<file path="config.mk">
export PLATFORM = asap7
export DESIGN_NAME = i2c_master_byte_ctrl
export DESIGN_NICKNAME = d
export VERILOG_FILES = /design/src/rtl/i2c_pkg.sv /design/src/rtl/i2c_qtr_timer.sv /design/src/rtl/i2c_master_byte_ctrl.sv
export SDC_FILE = /design/constraint.sdc
export NUM_CORES = 1
export LEC_CHECK = 0
export BUFFER_PORTS_ARGS = -buffer_cell BUFx4_ASAP7_75t_R
export CAP_MARGIN = 20
export CORE_MARGIN = 0.75
export CORE_UTILIZATION = 40
export CORNER = BC
export CTS_BUF_LIST = BUFx8_ASAP7_75t_R
export CTS_CLUSTER_DIAMETER = 15
export DETAILED_ROUTE_END_ITERATION = 10
export GPL_TIMING_DRIVEN = 0
export PLACE_DENSITY_LB_ADDON = 0.2
export SLEW_MARGIN = 20
export SYNTH_ARGS = -nofsm -noshare
export SYNTH_HDL_FRONTEND = slang
export SYNTH_SLANG_ARGS = --single-unit
</file>
<file path="constraint.sdc">
# times in ps, capacitances in fF
create_clock -name clk_i -period 520 [get_ports clk_i]
set_clock_uncertainty 20 [all_clocks]
set_input_delay 78 -clock clk_i [delete_from_list [all_inputs] [get_ports clk_i]]
set_output_delay 78 -clock clk_i [all_outputs]
set_load 1 [all_outputs]
</file>
<file path="src/rtl/i2c_pkg.sv">
// Shared encodings for the I2C byte-level initiator: command codes,
// controller states and the quarter-phase indices of one SCL period.
package i2c_pkg;

  typedef enum logic [1:0] {
    CMD_START = 2'b00,
    CMD_WRITE = 2'b01,
    CMD_READ  = 2'b10,
    CMD_STOP  = 2'b11
  } cmd_e;

  typedef enum logic [2:0] {
    ST_IDLE  = 3'd0,
    ST_START = 3'd1,
    ST_BIT_W = 3'd2,
    ST_BIT_R = 3'd3,
    ST_ACK_W = 3'd4,
    ST_ACK_R = 3'd5,
    ST_STOP  = 3'd6,
    ST_DONE  = 3'd7
  } state_e;

  localparam logic [1:0] PH_Q0 = 2'd0;
  localparam logic [1:0] PH_Q1 = 2'd1;
  localparam logic [1:0] PH_Q2 = 2'd2;
  localparam logic [1:0] PH_Q3 = 2'd3;

endpackage

</file>
<file path="src/rtl/i2c_qtr_timer.sv">
// Quarter-period timer for SCL generation. Counts QTR clocks per quarter and
// steps the quarter index Q0..Q3. Freezes while we release SCL but the pad
// still reads low, so a stretching slave slows the whole bit down.
module i2c_qtr_timer #(
  parameter int QTR = 25
) (
  input  logic       clk_i,
  input  logic       rst_n,
  input  logic       clr,
  input  logic       run,
  input  logic       scl_drv,
  input  logic       scl_pad,
  output logic       qtr_tick,
  output logic [1:0] q,
  output logic       qtr_first
);

  localparam int QTR_W = $clog2(QTR);
  localparam logic [QTR_W-1:0] CNT_MAX = QTR_W'(QTR - 1);

  logic [QTR_W-1:0] cnt;
  logic             en;

  // counting is enabled only for bus commands and while SCL is not being stretched
  assign en        = run && !(scl_drv && !scl_pad);
  assign qtr_tick  = en && (cnt == CNT_MAX);
  assign qtr_first = en && (cnt == '0);

  // quarter cycle counter and quarter index
  always_ff @(posedge clk_i or negedge rst_n) begin
    if (!rst_n) begin
      cnt <= '0;
      q   <= 2'd0;
    end else if (clr) begin
      cnt <= '0;
      q   <= 2'd0;
    end else if (en) begin
      if (cnt == CNT_MAX) begin
        cnt <= '0;
        q   <= q + 2'd1;
      end else begin
        cnt <= cnt + QTR_W'(1);
      end
    end
  end

endmodule

</file>
<file path="src/rtl/i2c_master_byte_ctrl.sv">
// Byte-level I2C initiator. Accepts START / WRITE / READ / STOP commands over
// a valid/ready handshake and sequences the open-drain SCL/SDA pads quarter by
// quarter. Pad enables come directly from flops; a pad change lands on the
// first cycle of each quarter, so every quarter keeps its full length.
module i2c_master_byte_ctrl
  import i2c_pkg::*;
#(
  parameter int QTR = 25
) (
  input  logic       clk_i,
  input  logic       rst_n,
  input  logic       cmd_valid_i,
  output logic       cmd_ready_o,
  input  logic [1:0] cmd_i,
  input  logic [7:0] wdata_i,
  input  logic       rack_i,
  output logic [7:0] rdata_o,
  output logic       ack_o,
  output logic       done_o,
  output logic       busy_o,
  output logic       scl_o,
  output logic       sda_o,
  input  logic       scl_i,
  input  logic       sda_i
);

  state_e     state;
  state_e     state_nx;
  logic       accept;
  logic       run;
  logic       qtr_tick;
  logic       qtr_first;
  logic [1:0] q;
  logic       last_q;
  logic       q3_first;
  logic [2:0] bit_cnt;
  logic [7:0] shreg;
  logic       rack_r;
  logic       scl_nx;
  logic       sda_nx;

  assign accept   = cmd_valid_i && cmd_ready_o;
  assign run      = (state inside {ST_START, ST_BIT_W, ST_BIT_R, ST_ACK_W, ST_ACK_R, ST_STOP});
  assign last_q   = qtr_tick && (q == PH_Q3);
  assign q3_first = qtr_first && (q == PH_Q3);

  i2c_qtr_timer #(
    .QTR(QTR)
  ) u_timer (
    .clk_i     (clk_i),
    .rst_n     (rst_n),
    .clr       (accept),
    .run       (run),
    .scl_drv   (scl_o),
    .scl_pad   (scl_i),
    .qtr_tick  (qtr_tick),
    .q         (q),
    .qtr_first (qtr_first)
  );

  // controller state register
  always_ff @(posedge clk_i or negedge rst_n) begin
    if (!rst_n) begin
      state <= ST_IDLE;
    end else begin
      state <= state_nx;
    end
  end

  // next state: bus commands run four quarters per bit, idle-bus data commands finish at once
  always_comb begin
    state_nx = state;
    case (state)
      ST_IDLE: begin
        if (accept) begin
          case (cmd_i)
            CMD_START: state_nx = ST_START;
            CMD_WRITE: state_nx = busy_o ? ST_BIT_W : ST_DONE;
            CMD_READ:  state_nx = busy_o ? ST_BIT_R : ST_DONE;
            CMD_STOP:  state_nx = busy_o ? ST_STOP : ST_DONE;
            default:   state_nx = ST_DONE;
          endcase
        end else begin
          state_nx = ST_IDLE;
        end
      end
      ST_BIT_W: begin
        if (last_q) begin
          state_nx = (bit_cnt == 3'd7) ? ST_ACK_R : ST_BIT_W;
        end else begin
          state_nx = ST_BIT_W;
        end
      end
      ST_BIT_R: begin
        if (last_q) begin
          state_nx = (bit_cnt == 3'd7) ? ST_ACK_W : ST_BIT_R;
        end else begin
          state_nx = ST_BIT_R;
        end
      end
      ST_START, ST_ACK_W, ST_ACK_R, ST_STOP: begin
        if (last_q) begin
          state_nx = ST_DONE;
        end else begin
          state_nx = state;
        end
      end
      ST_DONE: state_nx = ST_IDLE;
      default: state_nx = ST_IDLE;
    endcase
  end

  // next pad levels: set on the first cycle of each quarter, SCL parked low after a START or byte
  always_comb begin
    scl_nx = scl_o;
    sda_nx = sda_o;
    if (qtr_first) begin
      case (state)
        ST_START: begin
          case (q)
            PH_Q0:   sda_nx = 1'b1;
            PH_Q1:   scl_nx = 1'b1;
            default: sda_nx = 1'b0;
          endcase
        end
        ST_BIT_W, ST_BIT_R, ST_ACK_W, ST_ACK_R: begin
          if (!q[1]) begin
            scl_nx = 1'b0;
            case (state)
              ST_BIT_W: sda_nx = shreg[7];
              ST_ACK_W: sda_nx = rack_r;
              default:  sda_nx = 1'b1;
            endcase
          end else begin
            scl_nx = 1'b1;
          end
        end
        ST_STOP: begin
          case (q)
            PH_Q0: begin
              scl_nx = 1'b0;
              sda_nx = 1'b0;
            end
            PH_Q1: begin
              scl_nx = 1'b1;
              sda_nx = 1'b0;
            end
            default: sda_nx = 1'b1;
          endcase
        end
        default: begin
          scl_nx = scl_o;
          sda_nx = sda_o;
        end
      endcase
    end else if ((state == ST_DONE) && busy_o) begin
      scl_nx = 1'b0;
    end else begin
      scl_nx = scl_o;
    end
  end

  // pad enable flops, released on reset
  always_ff @(posedge clk_i or negedge rst_n) begin
    if (!rst_n) begin
      scl_o <= 1'b1;
      sda_o <= 1'b1;
    end else begin
      scl_o <= scl_nx;
      sda_o <= sda_nx;
    end
  end

  // handshake, bus ownership, shift data, ACK capture and received byte
  always_ff @(posedge clk_i or negedge rst_n) begin
    if (!rst_n) begin
      cmd_ready_o <= 1'b1;
      done_o      <= 1'b0;
      busy_o      <= 1'b0;
      ack_o       <= 1'b1;
      rdata_o     <= 8'h00;
      bit_cnt     <= 3'd0;
      shreg       <= 8'h00;
      rack_r      <= 1'b0;
    end else begin
      done_o <= (state == ST_DONE);
      if (accept) begin
        cmd_ready_o <= 1'b0;
      end else if (done_o) begin
        cmd_ready_o <= 1'b1;
      end
      if (accept) begin
        shreg   <= wdata_i;
        rack_r  <= rack_i;
        bit_cnt <= 3'd0;
        if (cmd_i == CMD_START) begin
          busy_o <= 1'b1;
        end else if (!busy_o) begin
          ack_o <= 1'b1;
        end
      end else begin
        case (state)
          ST_BIT_W: begin
            if (last_q) begin
              shreg   <= {shreg[6:0], 1'b0};
              bit_cnt <= bit_cnt + 3'd1;
            end
          end
          ST_BIT_R: begin
            if (q3_first) begin
              rdata_o <= {rdata_o[6:0], sda_i};
            end
            if (last_q) begin
              bit_cnt <= bit_cnt + 3'd1;
            end
          end
          ST_ACK_R: begin
            if (q3_first) begin
              ack_o <= sda_i;
            end
          end
          ST_STOP: begin
            if (last_q) begin
              busy_o <= 1'b0;
            end
          end
          default: begin
            bit_cnt <= bit_cnt;
          end
        endcase
      end
    end
  end

endmodule
</file>
==> results of run 1 <==
path summary, 6_finish.rpt:
| kind | start | end | depth (start not counted) |
|---|---|---|---|
| max in group asynchronous | rst_n | ack_o | 1 |
| min in group asynchronous | rst_n | u_timer.cnt[0] | 1 |
| setup / recovery | state[2] | shreg[4] | 7 |
| hold / removal | shreg[0] | shreg[0] | 2 |
| hold reg to reg | shreg[0] | shreg[0] | 2 |
| setup reg to reg | state[2] | shreg[4] | 7 |
area by class of cell:
type	instances	area, um2
Clock inverter	3	0.219
Clock buffer	5	0.875
Buffer	11	1.50
Multi-Input combinational cell	155	15.7
Timing Repair Buffer	29	2.96
Tap cell	64	1.87
Sequential cell	36	13.6
Fill cell	421	37.4
Tie cell	36	1.57
Inverter	27	1.25
cells by family after synthesis:
kind of cell | Yosys count | synth area share
AND/OR/NAND/NOR | 90 | 0.257
AO/OA/AOI/OAI | 60 | 0.208
buffers and inverters | 38 | 0.0858
flip-flops | 36 | 0.425
XOR/XNOR | 3 | 0.0150
adder cells (fa/ha/maj) | 2 | 0.00817
other | 1 | 0.00136
through the flow:
stage / hold slack [ps] / area (um2)
3_3_place_gp: 26.7 / 38.5
3_5_place_dp: 26.8 / 38.5
6_report: 26.8 / 39.6
2_1_floorplan: 25.3 / 33.6
4_1_cts: 27.3 / 39.6
5_1_grt: 28.1 / 39.6
flip-flops by register name (all words and copies together), names as in the netlist:
| register | flops |
|---|---|
| bit_cnt | 3 |
| rdata_o | 8 |
| ack_o | 1 |
| busy_o | 1 |
| u_timer.q | 2 |
| state | 3 |
| cmd_ready_o | 1 |
| rack_r | 1 |
| sda_o | 1 |
| shreg | 8 |
| scl_o | 1 |
| done_o | 1 |
| u_timer.cnt | 5 |
placed cells by master, fill, tap and decap left out, types with 2 or more instances in the layout:
cell type	synthesis	layout
AND2x2	8	8
AND3x1	16	16
AND4x1	2	2
AO21x1	15	15
AO221x1	3	3
AO32x1	3	3
AOI21x1	6	6
BUFx4	0	29
BUFx6f	8	8
BUFx8	1	6
DFFASRHQNx1	36	36
INVx1	24	24
INVx2	2	4
MAJx2	2	2
NAND2x1	26	26
NOR2x1	17	17
OA211x2	5	5
OA21x2	18	18
OAI21x1	6	6
OR2x2	3	3
OR2x4	2	2
OR3x1	8	8
TIEHIx1	1	36
XOR2x2	2	2
power groups by stage:
| stage | Clock (W) | Combinational (W) | Sequential [W] |
|---|---|---|---|
| finish | 0.0000869 | 0.000153 | 0.000135 |
| global route | 0.0000908 | 0.000161 | 0.000137 |
| CTS | 0.0000883 | 0.000154 | 0.000135 |
| detailed placement | 0 | 0.000153 | 0.000137 |
| global placement | 0 | 0.000152 | 0.000137 |
| floorplan | 0 | 0.000132 | 0.000135 |
worst max-delay path, cell delays in order (launching register included):
cell and delay [ps]:
DFFASRHQNx1 54, BUFx6f 22, INVx2 14, OR3x4 35, OA31x2 26, BUFx6f 21
NAND2x1 8, OA21x2 17
routing by layer:
| metal | vias up | part of all wire | GRT usage |
|---|---|---|---|
| M1 | 881 | - | - |
| M2 | 1291 | 0.40 | 0.159 |
| M3 | 109 | 0.48 | 0.136 |
| M4 | 30 | 0.071 | 0.0213 |
| M5 | 0 | 0.042 | 0.0230 |
| M6 | 0 | 0 | 0 |
| M7 | - | 0 | 0 |
==> results.env, run 1 <==
CTS_RESIZED=0
REGISTER_CLOCK_PIN_SLEW_ON_THE_REPORTED_WORST_SETUP_AND_HOLD_PATHS_PS=13
SYNTHDOMINANTAREACELLTYPE='DFFASRHQNx1'
FRACTION_OF_THE_YOSYS_AREA_TAKEN_BY_SEQUENTIAL_CELLS=0.425
CTS.ROOT.BUFFER_CELL='BUFx8'
POST_DRT_VIA_CELL_RATIO=6.31
IOS=30
CRITPATHLAUNCHTYPE='flip-flop'
DETAILEDROUTE.FIRSTITERATIONVIOLATIONS=53
CORE_UTILIZATION_OF_THE_FINISHED_LAYOUT=0.514
POWER.SWITCHING_W=0.000133
DIEHEIGHT_UM=10.5
CLOCK_PATH_BUFFERS=2
TIMING.CRITICAL_PATH.FANOUT_MAX=10
SYNTHESIS.INSTANCES=230
START_UTIL=0.417
STDCELL_COUNT=366
SYNTH.CELLS.MOST_FREQUENT='36 x DFFASRHQNx1, 26 x NAND2x1, 24 x INVx1'
CP-END-KIND='flip-flop'
WL_PER_CELL_UM=1.62
GRT_PASS1_VIAS=2127
FLOORPLAN.DIE_AREA_UM2=109
FINALHOLDVIOLATIONS=0
CTS_INSERTED_BUFFERS=5
FF2FF_SETUP_SLACK_PS=285
DRIVE_GT1_FRAC=0.321
WORST_PIN_SLEW_PS=71.3
PLACE.PORT_BUFFERS=29
PLACEMENTROWS=32
SYNTH_TOP_AREA_SHARE=0.425
GRT_UTIL_ALL_LAYERS=0.0695
FIN_CRIT_SH=0.451
ROUTE.DETAILED.DRC=0
CORE_AREA_UM2=77.0
YS_TYPES=39
SLEW_VIOLATIONS=0
DETAIL_ROUTE.WIRELENGTH.M2_UM=239
WORSTHOLDPATHTYPE='reg -> reg'
DETAILEDROUTE.FIRSTPASSITERATIONCOUNT=2
TOTAL_NUMBER_OF_VIAS=2311
DP_HPWL_UM=429
YOSYS_WARNINGS=1
CELLLEAKAGEPOWER_nW=24.5
RESIDUAL_ANTENNA_VIOLATING_NET_COUNT_AFTER_DETAILED_ROUTING=0
POWER.SWITCHING_FRACTION=0.354
PWR_DENSITY_CELL_nW_PER_UM2=9490
GRT.OVERFLOW.TOTAL=0
FINAL_PERIOD_MINUS_WORST_SETUP_SLACK_PS=235
DRV.MAX_CAP_VIOLATION_COUNT=0
CRITICAL_PATH_ARRIVAL_PS=238
SEQUENTIALPOWERSHARE=0.360
AREA_GROWTH_FROM_SYNTHESIS_TO_LAYOUT_PCT=23.2
NETLIST_TOP_CELLS_AREA='DFFASRHQNx1 43%, NAND2x1 7.1%, OA21x2 5.7%'
CTS.SINKS=36
YS_SEQ_ELEMENTS=36
SYNTH_AREA_UM2=32.1
CTS_TREE='built'
SETUP-VIOLATIONS-FINAL=0
WORST_SLEW_MARGIN_REL=0.777
YS.FLOP_TYPE='DFFASRHQNx1'
SYNTH.AVG_CELL_AREA_UM2=0.140
COMBPWRFRAC=0.408
TIMING.SETUP.CRITICAL_PATH_CLASS='reg -> reg'
WORST_SKEW_PAIR.LATE_LATENCY_PS=36
DR_WL_M3_UM=285
MAX-VDD-IR-DROP_mV=2.72
PLACE_WORST_SETUP_SLACK_PS=270
POWER.CLOCK.FRACTION=0.232
POST-CTS-SETUP-BUFFERS=0
CRITPATHREQUIREDTIME_PS=523
FINALWIRELENGTH_UM=592
RUN_STATUS='complete, no violations'
CELLINTERNALPOWER_W=0.000243
MAXIMUM_NUMBER_OF_PINS_ON_ONE_NET_BEFORE_GLOBAL_ROUTE_REPAIR=37
POST-PLACE-CELLS=358
FMAX_MHz=4260
YOSYS.CELL_COUNT.TOP_TYPE='DFFASRHQNx1'
P_TOTAL_W=0.000375
SETUP_TNS_PS=0
ROUTABILITYCONGESTION=0.553
HOLDBUFCOUNTCTS=0
SYNTH_ASYNC_SR_FLOP_SHARE=1.00
GRT_FIRST_PASS_WIRELENGTH_UM=982
CHIPWIDTH_UM=10.5
FINAL_NET_COUNT=317
M4WIRELENGTH_UM=42
CTS_MAX_LEVEL=2
SETUP_WS_PS=285
DIODES=0
SETUP_REPAIR_AFTER_GLOBAL_ROUTING_MISSED_ITS_MARGIN='false'
No activity file was read; power rests on OpenSTA's default activity.
==> inputs of run 2 (changes only) <==
Clock period 520 ps to 219 ps, I/O delays scaled along.
==> run 2 against run 1 <==
  * The flow now finishes with violations (negative hold slack, negative setup slack)
  * Sequential power grew 130%
  * Non-clock buffer count grew 19
  * Largest cell class unchanged
  * Core utilization grew 2.9 points
  * First-iteration DRC count shrank 19%
  * Combinational power grew to 2.7 times the previous value
  * Routed wire length grew 4.1%
  * Clock power grew 140%
  * Critical path depth shrank 1
  * Highest routed layer unchanged
  * Sequential share of layout area shrank 1.8 points
  * Hold slack lost 27 ps
  * Global-route usage grew 0.20 points
  * Via count grew 3.6%
==> results.env, run 2 (synthesized netlist as in run 1, its figures left out) <==
CLOCK_PATH_BUFFERS=2
AREA.SEQUENTIAL_UM2=13.6
MAXIMUM_NUMBER_OF_PINS_ON_ONE_NET_BEFORE_GLOBAL_ROUTE_REPAIR=37
REGISTER_CLOCK_PIN_SLEW_ON_THE_REPORTED_WORST_SETUP_AND_HOLD_PATHS_PS=12
POWER.CLOCK.FRACTION=0.221
FLOORPLAN.DIE_AREA_UM2=109
DETAILEDROUTE.FIRSTPASSITERATIONCOUNT=4
GRT_UTIL_ALL_LAYERS=0.0714
GRT_PASS1_VIAS=2191
AREA_GROWTH_FROM_SYNTHESIS_TO_LAYOUT_PCT=30.1
FINALHOLDVIOLATIONS=1
GRT.OVERFLOW.TOTAL=0
PLACEMENTROWS=32
SETUP-VIOLATIONS-FINAL=15
FIN_CRIT_SH=1.02
DETAILEDROUTE.FIRSTITERATIONVIOLATIONS=43
TIMING.SETUP.CRITICAL_PATH_CLASS='reg -> reg'
CRITICAL_PATH.STARTPOINT='state[1]'
CTS_TREE='built'
FMAX_MHz=4490
WORSTHOLDPATHTYPE='in -> async'
IOS=30
SETUP_TNS_PS=-24.1
CORE_UTILIZATION_OF_THE_FINISHED_LAYOUT=0.542
DETAIL_ROUTE.WIRELENGTH.M2_UM=241
FINALWIRELENGTH_UM=616
SEQUENTIALPOWERSHARE=0.338
DR_WL_M3_UM=303
SLEW_VIOLATIONS=0
FILLER_CELL_COUNT=422
START_UTIL=0.417
CTS_INSERTED_BUFFERS=5
PLACE.PORT_BUFFERS=29
CTS.ROOT.BUFFER_CELL='BUFx8'
REG2REG_FROM='state[1]'
TOTAL_NUMBER_OF_VIAS=2394
LARGESTREGISTERS='rdata_o (8), shreg (8), u_timer.cnt (5)'
DRIVE_GT1_FRAC=0.364
CTS_MAX_LEVEL=2
SLOWEST_DELAY_PS=55
TIMING.CRITICAL_PATH.FANOUT_MAX=5
MAX-VDD-IR-DROP_mV=6.93
WORST_SLEW_MARGIN_REL=0.777
COMBPWRFRAC=0.441
CELLLEAKAGEPOWER_nW=27.1
RUN_STATUS='complete, but fails checks'
FAILED_CHECKS='negative hold slack, negative setup slack'
DIEHEIGHT_UM=10.5
WORST_SKEW_PAIR.LATE_LATENCY_PS=37
CRITICAL_PATH_ARRIVAL_PS=225
CELLINTERNALPOWER_W=0.000609
CORE_AREA_UM2=77.0
WL_PER_CELL_UM=1.60
DIODES=0
CRITPATHBUFINV=1
ROUTABILITYCONGESTION=0.553
CRITPATHLAUNCHTYPE='flip-flop'
SETUP_WS_PS=-3.66
GRT_FIRST_PASS_WIRELENGTH_UM=1010
SETUP_REPAIR_AFTER_GLOBAL_ROUTING_MISSED_ITS_MARGIN='true'
WORST_PIN_SLEW_PS=71.3
TIMING.CRITICAL_PATH.SLOWEST_STAGE_CELL='DFFASRHQNx1'
CP-END-KIND='flip-flop'
FINAL_NET_COUNT=336
DRV.MAX_CAP_VIOLATION_COUNT=0
CTS.SINKS=36
WHS_PS=-0.134
PWR_DENSITY_CELL_nW_PER_UM2=22400
ROUTE.DETAILED.DRC=0
POWER.SWITCHING_W=0.000325
POST_DRT_VIA_CELL_RATIO=6.22
RESIDUAL_ANTENNA_VIOLATING_NET_COUNT_AFTER_DETAILED_ROUTING=0
POWER.SWITCHING_FRACTION=0.348
FINAL_PERIOD_MINUS_WORST_SETUP_SLACK_PS=223
LAYOUT.CELLS.MOST_COMMON_LIST='36 x DFFASRHQNx1, 36 x TIEHIx1, 29 x BUFx4, 26 x NAND2x1, 24 x INVx1'
CP_TOP_FAMILY='simple AND/OR/NAND/NOR gates'
CHIPWIDTH_UM=10.5
CRITPATHREQUIREDTIME_PS=222
M4WIRELENGTH_UM=48
CP_CELL_SEQUENCE='OR3x2 > INVx4 > OR4x1 > OR5x1 > XOR2x2 > AND2x4'
MULTI_INPUT_COMB_AREA_UM2=15.8
DP_HPWL_UM=429
[run 2: path summary, 6_finish.rpt]
kind	to	slack, ps	cells past startpoint
worst max-delay path	bit_cnt[2]	-4	6
worst min-delay path	u_timer.cnt[0]	-0.1	2
worst max register to register	bit_cnt[2]	-4	6
worst min register to register	rdata_o[2]	27	2
max in group asynchronous	cmd_ready_o	141	2
min in group clk_i	rack_r	6	3
[run 2: power by group through the flow]
stage / Combinational (W) / Clock [W] / Sequential [W]
2_1_floorplan: 0.000313 / 0 / 0.000321
3_3_place_gp: 0.000361 / 0 / 0.000325
3_5_place_dp: 0.000363 / 0 / 0.000325
4_1_cts: 0.000383 / 0.000210 / 0.000320
5_1_grt: 0.000432 / 0.000216 / 0.000320
6_report: 0.000412 / 0.000206 / 0.000316
[run 2: worst register-to-register path: stages (launching register included)]
cell         delay, ps
DFFASRHQNx1         55
OR3x2               24
INVx4                6
OR4x1               26
OR5x1               37
XOR2x2              27
AND2x4              13
[run 2: layout make-up]
class | count | area share
Buffer | 11 | 0.0402
Clock buffer | 5 | 0.0209
Clock inverter | 3 | 0.00524
Inverter | 27 | 0.0300
Multi-Input combinational cell | 155 | 0.378
Sequential cell | 36 | 0.327
Tap cell | 64 | 0.0447
Tie cell | 36 | 0.0377
Timing Repair Buffer | 48 | 0.117
[run 2: repair_timing]
item / CTS / global route
cloned: 0 / 1
resized for setup: 1 / 7
pin swaps: 8 / 7
hold buffers: 5 / 0
setup buffers: 9 / 4
setup endpoints to repair: 15 / 22
endpoints found under the hold margin: 38 / 0
[run 2: per-layer routing]
metal / vias up / part of all wire / track usage
M1: 919 / - / -
M2: 1327 / 0.39 / 0.166
M3: 120 / 0.49 / 0.140
M4: 28 / 0.078 / 0.0213
M5: 0 / 0.037 / 0.0214
M6: 0 / 0 / 0
M7: - / 0 / 0
[run 2: through the flow]
step,std cells,total power [W],hold WS [ps],worst slack (ps),instance area [um2]
4_1_cts,380,0.000913,0.651,-7.71,40.9
3_5_place_dp,358,0.000688,26.8,-11.3,38.5
6_report,385,0.000934,-0.134,-3.66,41.8
3_3_place_gp,358,0.000686,26.7,-11.9,38.5
2_1_floorplan,265,0.000633,-12.9,0.346,33.6
5_1_grt,385,0.000968,0.760,-8.02,41.8
==> inputs of run 3 (changes only) <==
Settings changed: SKIP_LAST_GASP set to 1.
Clock period 219 ps to 250 ps, I/O delays scaled along.
==> run 3 against run 2 <==
  * The run now ends clean
  * Sequential share of layout area increased by 1.6 points
  * Power decreased by 16%
  * Routed wire length decreased by 4.1%
  * Cell count decreased by 4.2%
  * Design area decreased by 4.7%
  * Sequential cell count unchanged
  * Clock-buffer cell count unchanged
  * Clock power decreased by 12%
  * Hold slack improved by 2.7 ps
  * Fmax decreased by 5.2%
==> results.env, run 3 (synthesized netlist as in run 1, its figures left out) <==
IOS=30
GRT_PASS1_VIAS=2132
M4WIRELENGTH_UM=40
START_UTIL=0.417
FF2FF_SETUP_SLACK_PS=15
DETAIL_ROUTE.WIRELENGTH.M2_UM=239
LARGESTREGISTERS='rdata_o (8), shreg (8), u_timer.cnt (5)'
AREA_GROWTH_FROM_SYNTHESIS_TO_LAYOUT_PCT=23.9
DR_WL_M3_UM=284
GRT.OVERFLOW.TOTAL=0
WORST_SKEW_PAIR.LATE_LATENCY_PS=36
DIEHEIGHT_UM=10.5
DEPTH_OF_THE_MOST_CRITICAL_REG_TO_REG_PATH=7
CTS_INSERTED_BUFFERS=5
WORST_SLEW_MARGIN_REL=0.777
PLACEMENTROWS=32
WL_PER_CELL_UM=1.60
REG2REG_FROM='state[2]'
PLACEMENT.CELL_AREA_UM2=38.5
FINALHOLDVIOLATIONS=0
DP_HPWL_UM=429
SETUP_TNS_PS=0
MAXIMUM_NUMBER_OF_PINS_ON_ONE_NET_BEFORE_GLOBAL_ROUTE_REPAIR=37
RUN_STATUS='complete, no violations'
FINAL_PERIOD_MINUS_WORST_SETUP_SLACK_PS=235
SETUP_REPAIR_AFTER_GLOBAL_ROUTING_MISSED_ITS_MARGIN='false'
GRT_UTIL_ALL_LAYERS=0.0696
P_TOTAL_W=0.000782
WORST_PIN_SLEW_PS=71.3
RESIDUAL_ANTENNA_VIOLATING_NET_COUNT_AFTER_DETAILED_ROUTING=0
DETAILEDROUTE.FIRSTITERATIONVIOLATIONS=48
TOTAL_NUMBER_OF_VIAS=2340
POST_DRT_VIA_CELL_RATIO=6.34
CP_TOP_FAMILY='buffers and inverters'
ROUTABILITYCONGESTION=0.553
FIN_CRIT_SH=0.939
AREA.SEQUENTIAL_UM2=13.6
PLACE.PORT_BUFFERS=29
FINAL_NET_COUNT=320
STDCELL_AREA_UM2=39.8
WHS_PS=2.62
FLOORPLAN.DIE_AREA_UM2=109
TIMING.CRITICAL_PATH.FANOUT_MAX=10
TIMING.HOLD.WORST_ENDPOINT='shreg[0]'
FMAX_MHz=4260
CORE_AREA_UM2=77.0
CTS.SINKS=36
WORSTHOLDPATHTYPE='in -> reg'
CRITICAL_PATH_ARRIVAL_PS=238
SLOWEST_DELAY_PS=54
CHIPWIDTH_UM=10.5
CTS_TREE='built'
CTS_MAX_LEVEL=2
PWR_DENSITY_CELL_nW_PER_UM2=19700
DETAILEDROUTE.FIRSTPASSITERATIONCOUNT=2
CP_CELL_SEQUENCE='BUFx6f > INVx2 > OR3x4 > OA31x2 > BUFx6f > NAND2x1 > OA21x2'
DRIVE_GT1_FRAC=0.328
TIMING.CRITICAL_PATH.SLOWEST_STAGE_CELL='DFFASRHQNx1'
SETUP-VIOLATIONS-FINAL=0
MAX-VDD-IR-DROP_mV=5.65
WORSTHOLDSTART='wdata_i[0]'
PLACE_WORST_SETUP_SLACK_PS=19.7
CLOCK_PATH_BUFFERS=2
TIMING.SETUP.CRITICAL_PATH_CLASS='reg -> reg'
CRITPATHREQUIREDTIME_PS=253
CELLLEAKAGEPOWER_nW=24.6
MULTI_INPUT_COMB_AREA_UM2=15.7
POST-CTS-SETUP-BUFFERS=0
CRITPATHBUFINV=3
LAYOUT.CELLS.MOST_COMMON_LIST='36 x DFFASRHQNx1, 36 x TIEHIx1, 29 x BUFx4, 26 x NAND2x1, 24 x INVx1'
GRT_FIRST_PASS_WIRELENGTH_UM=984
CTS.ROOT.BUFFER_CELL='BUFx8'
MIN_DELAY_PATH_DEPTH=2
SLEW_VIOLATIONS=0
ROUTE.DETAILED.DRC=0
REGISTER_CLOCK_PIN_SLEW_ON_THE_REPORTED_WORST_SETUP_AND_HOLD_PATHS_PS=13
CP-END-KIND='flip-flop'
DIODES=0
FINALWIRELENGTH_UM=591
CRITPATHLAUNCHTYPE='flip-flop'
WORST_PATH_MOST_REPEATED_CELL='BUFx6f'
CTS_RESIZED=0
FILLER_CELL_COUNT=421
SETUP_WS_PS=15.2
DRV.MAX_CAP_VIOLATION_COUNT=0
RR_ENDPOINT='shreg[4]'
## run 3: cell types whose count changed in the layout (fill, tap and decap cells not counted)
cell and change:
BUFx3 -9, BUFx12f -2, BUFx2 -2, BUFx6f -2
AND3x1 +1, AND3x4 -1, BUFx4f -1
## run 3: repair_timing
| item | CTS | global route |
|---|---|---|
| setup endpoints to repair | 0 | 0 |
| endpoints found under the hold margin | 34 | 0 |
| hold buffers | 3 | 0 |
## run 3: worst max-delay path by stage
stage,start,end,depth (start not counted)
global route,state[2],shreg[6],7
finish,state[2],shreg[4],7
floorplan,state[2],shreg[4],7
CTS,state[2],shreg[4],7
global placement,state[2],shreg[4],7
detailed placement,state[2],shreg[4],7
## run 3: layer usage
metal / track usage / share of wire / vias up
M5: 0.0237 / 0.046 / 0
M3: 0.136 / 0.48 / 113
M2: 0.159 / 0.40 / 1310
M1: - / - / 887
M7: 0 / 0 / -
M4: 0.0217 / 0.068 / 30
M6: 0 / 0 / 0
## run 3: power by group
group	leakage, nW	internal (W)	switching, W
clock	0.908	0.0000963	0.0000848
combinational	19.6	0.000172	0.000148
sequential	4.13	0.000237	0.0000439
total	24.6	0.000505	0.000277
## run 3: layout make-up
type,count,area share
multi-input cells,155,0.394
flip-flops and latches,36,0.343
repair buffers,32,0.0799
well taps,64,0.0469
tie cells,36,0.0396
plain buffers,11,0.0378
inverters,27,0.0315
clock buffers,5,0.0220
clock inverters,3,0.00550
## run 3: stage by stage
| step | cells | utilization |
|---|---|---|
| final | 369 | 0.517 |
| after global routing | 369 | 0.517 |
| after CTS | 369 | 0.517 |
| after detailed placement | 358 | 0.500 |
| after global placement | 358 | 0.500 |
| after floorplan | 265 | - |
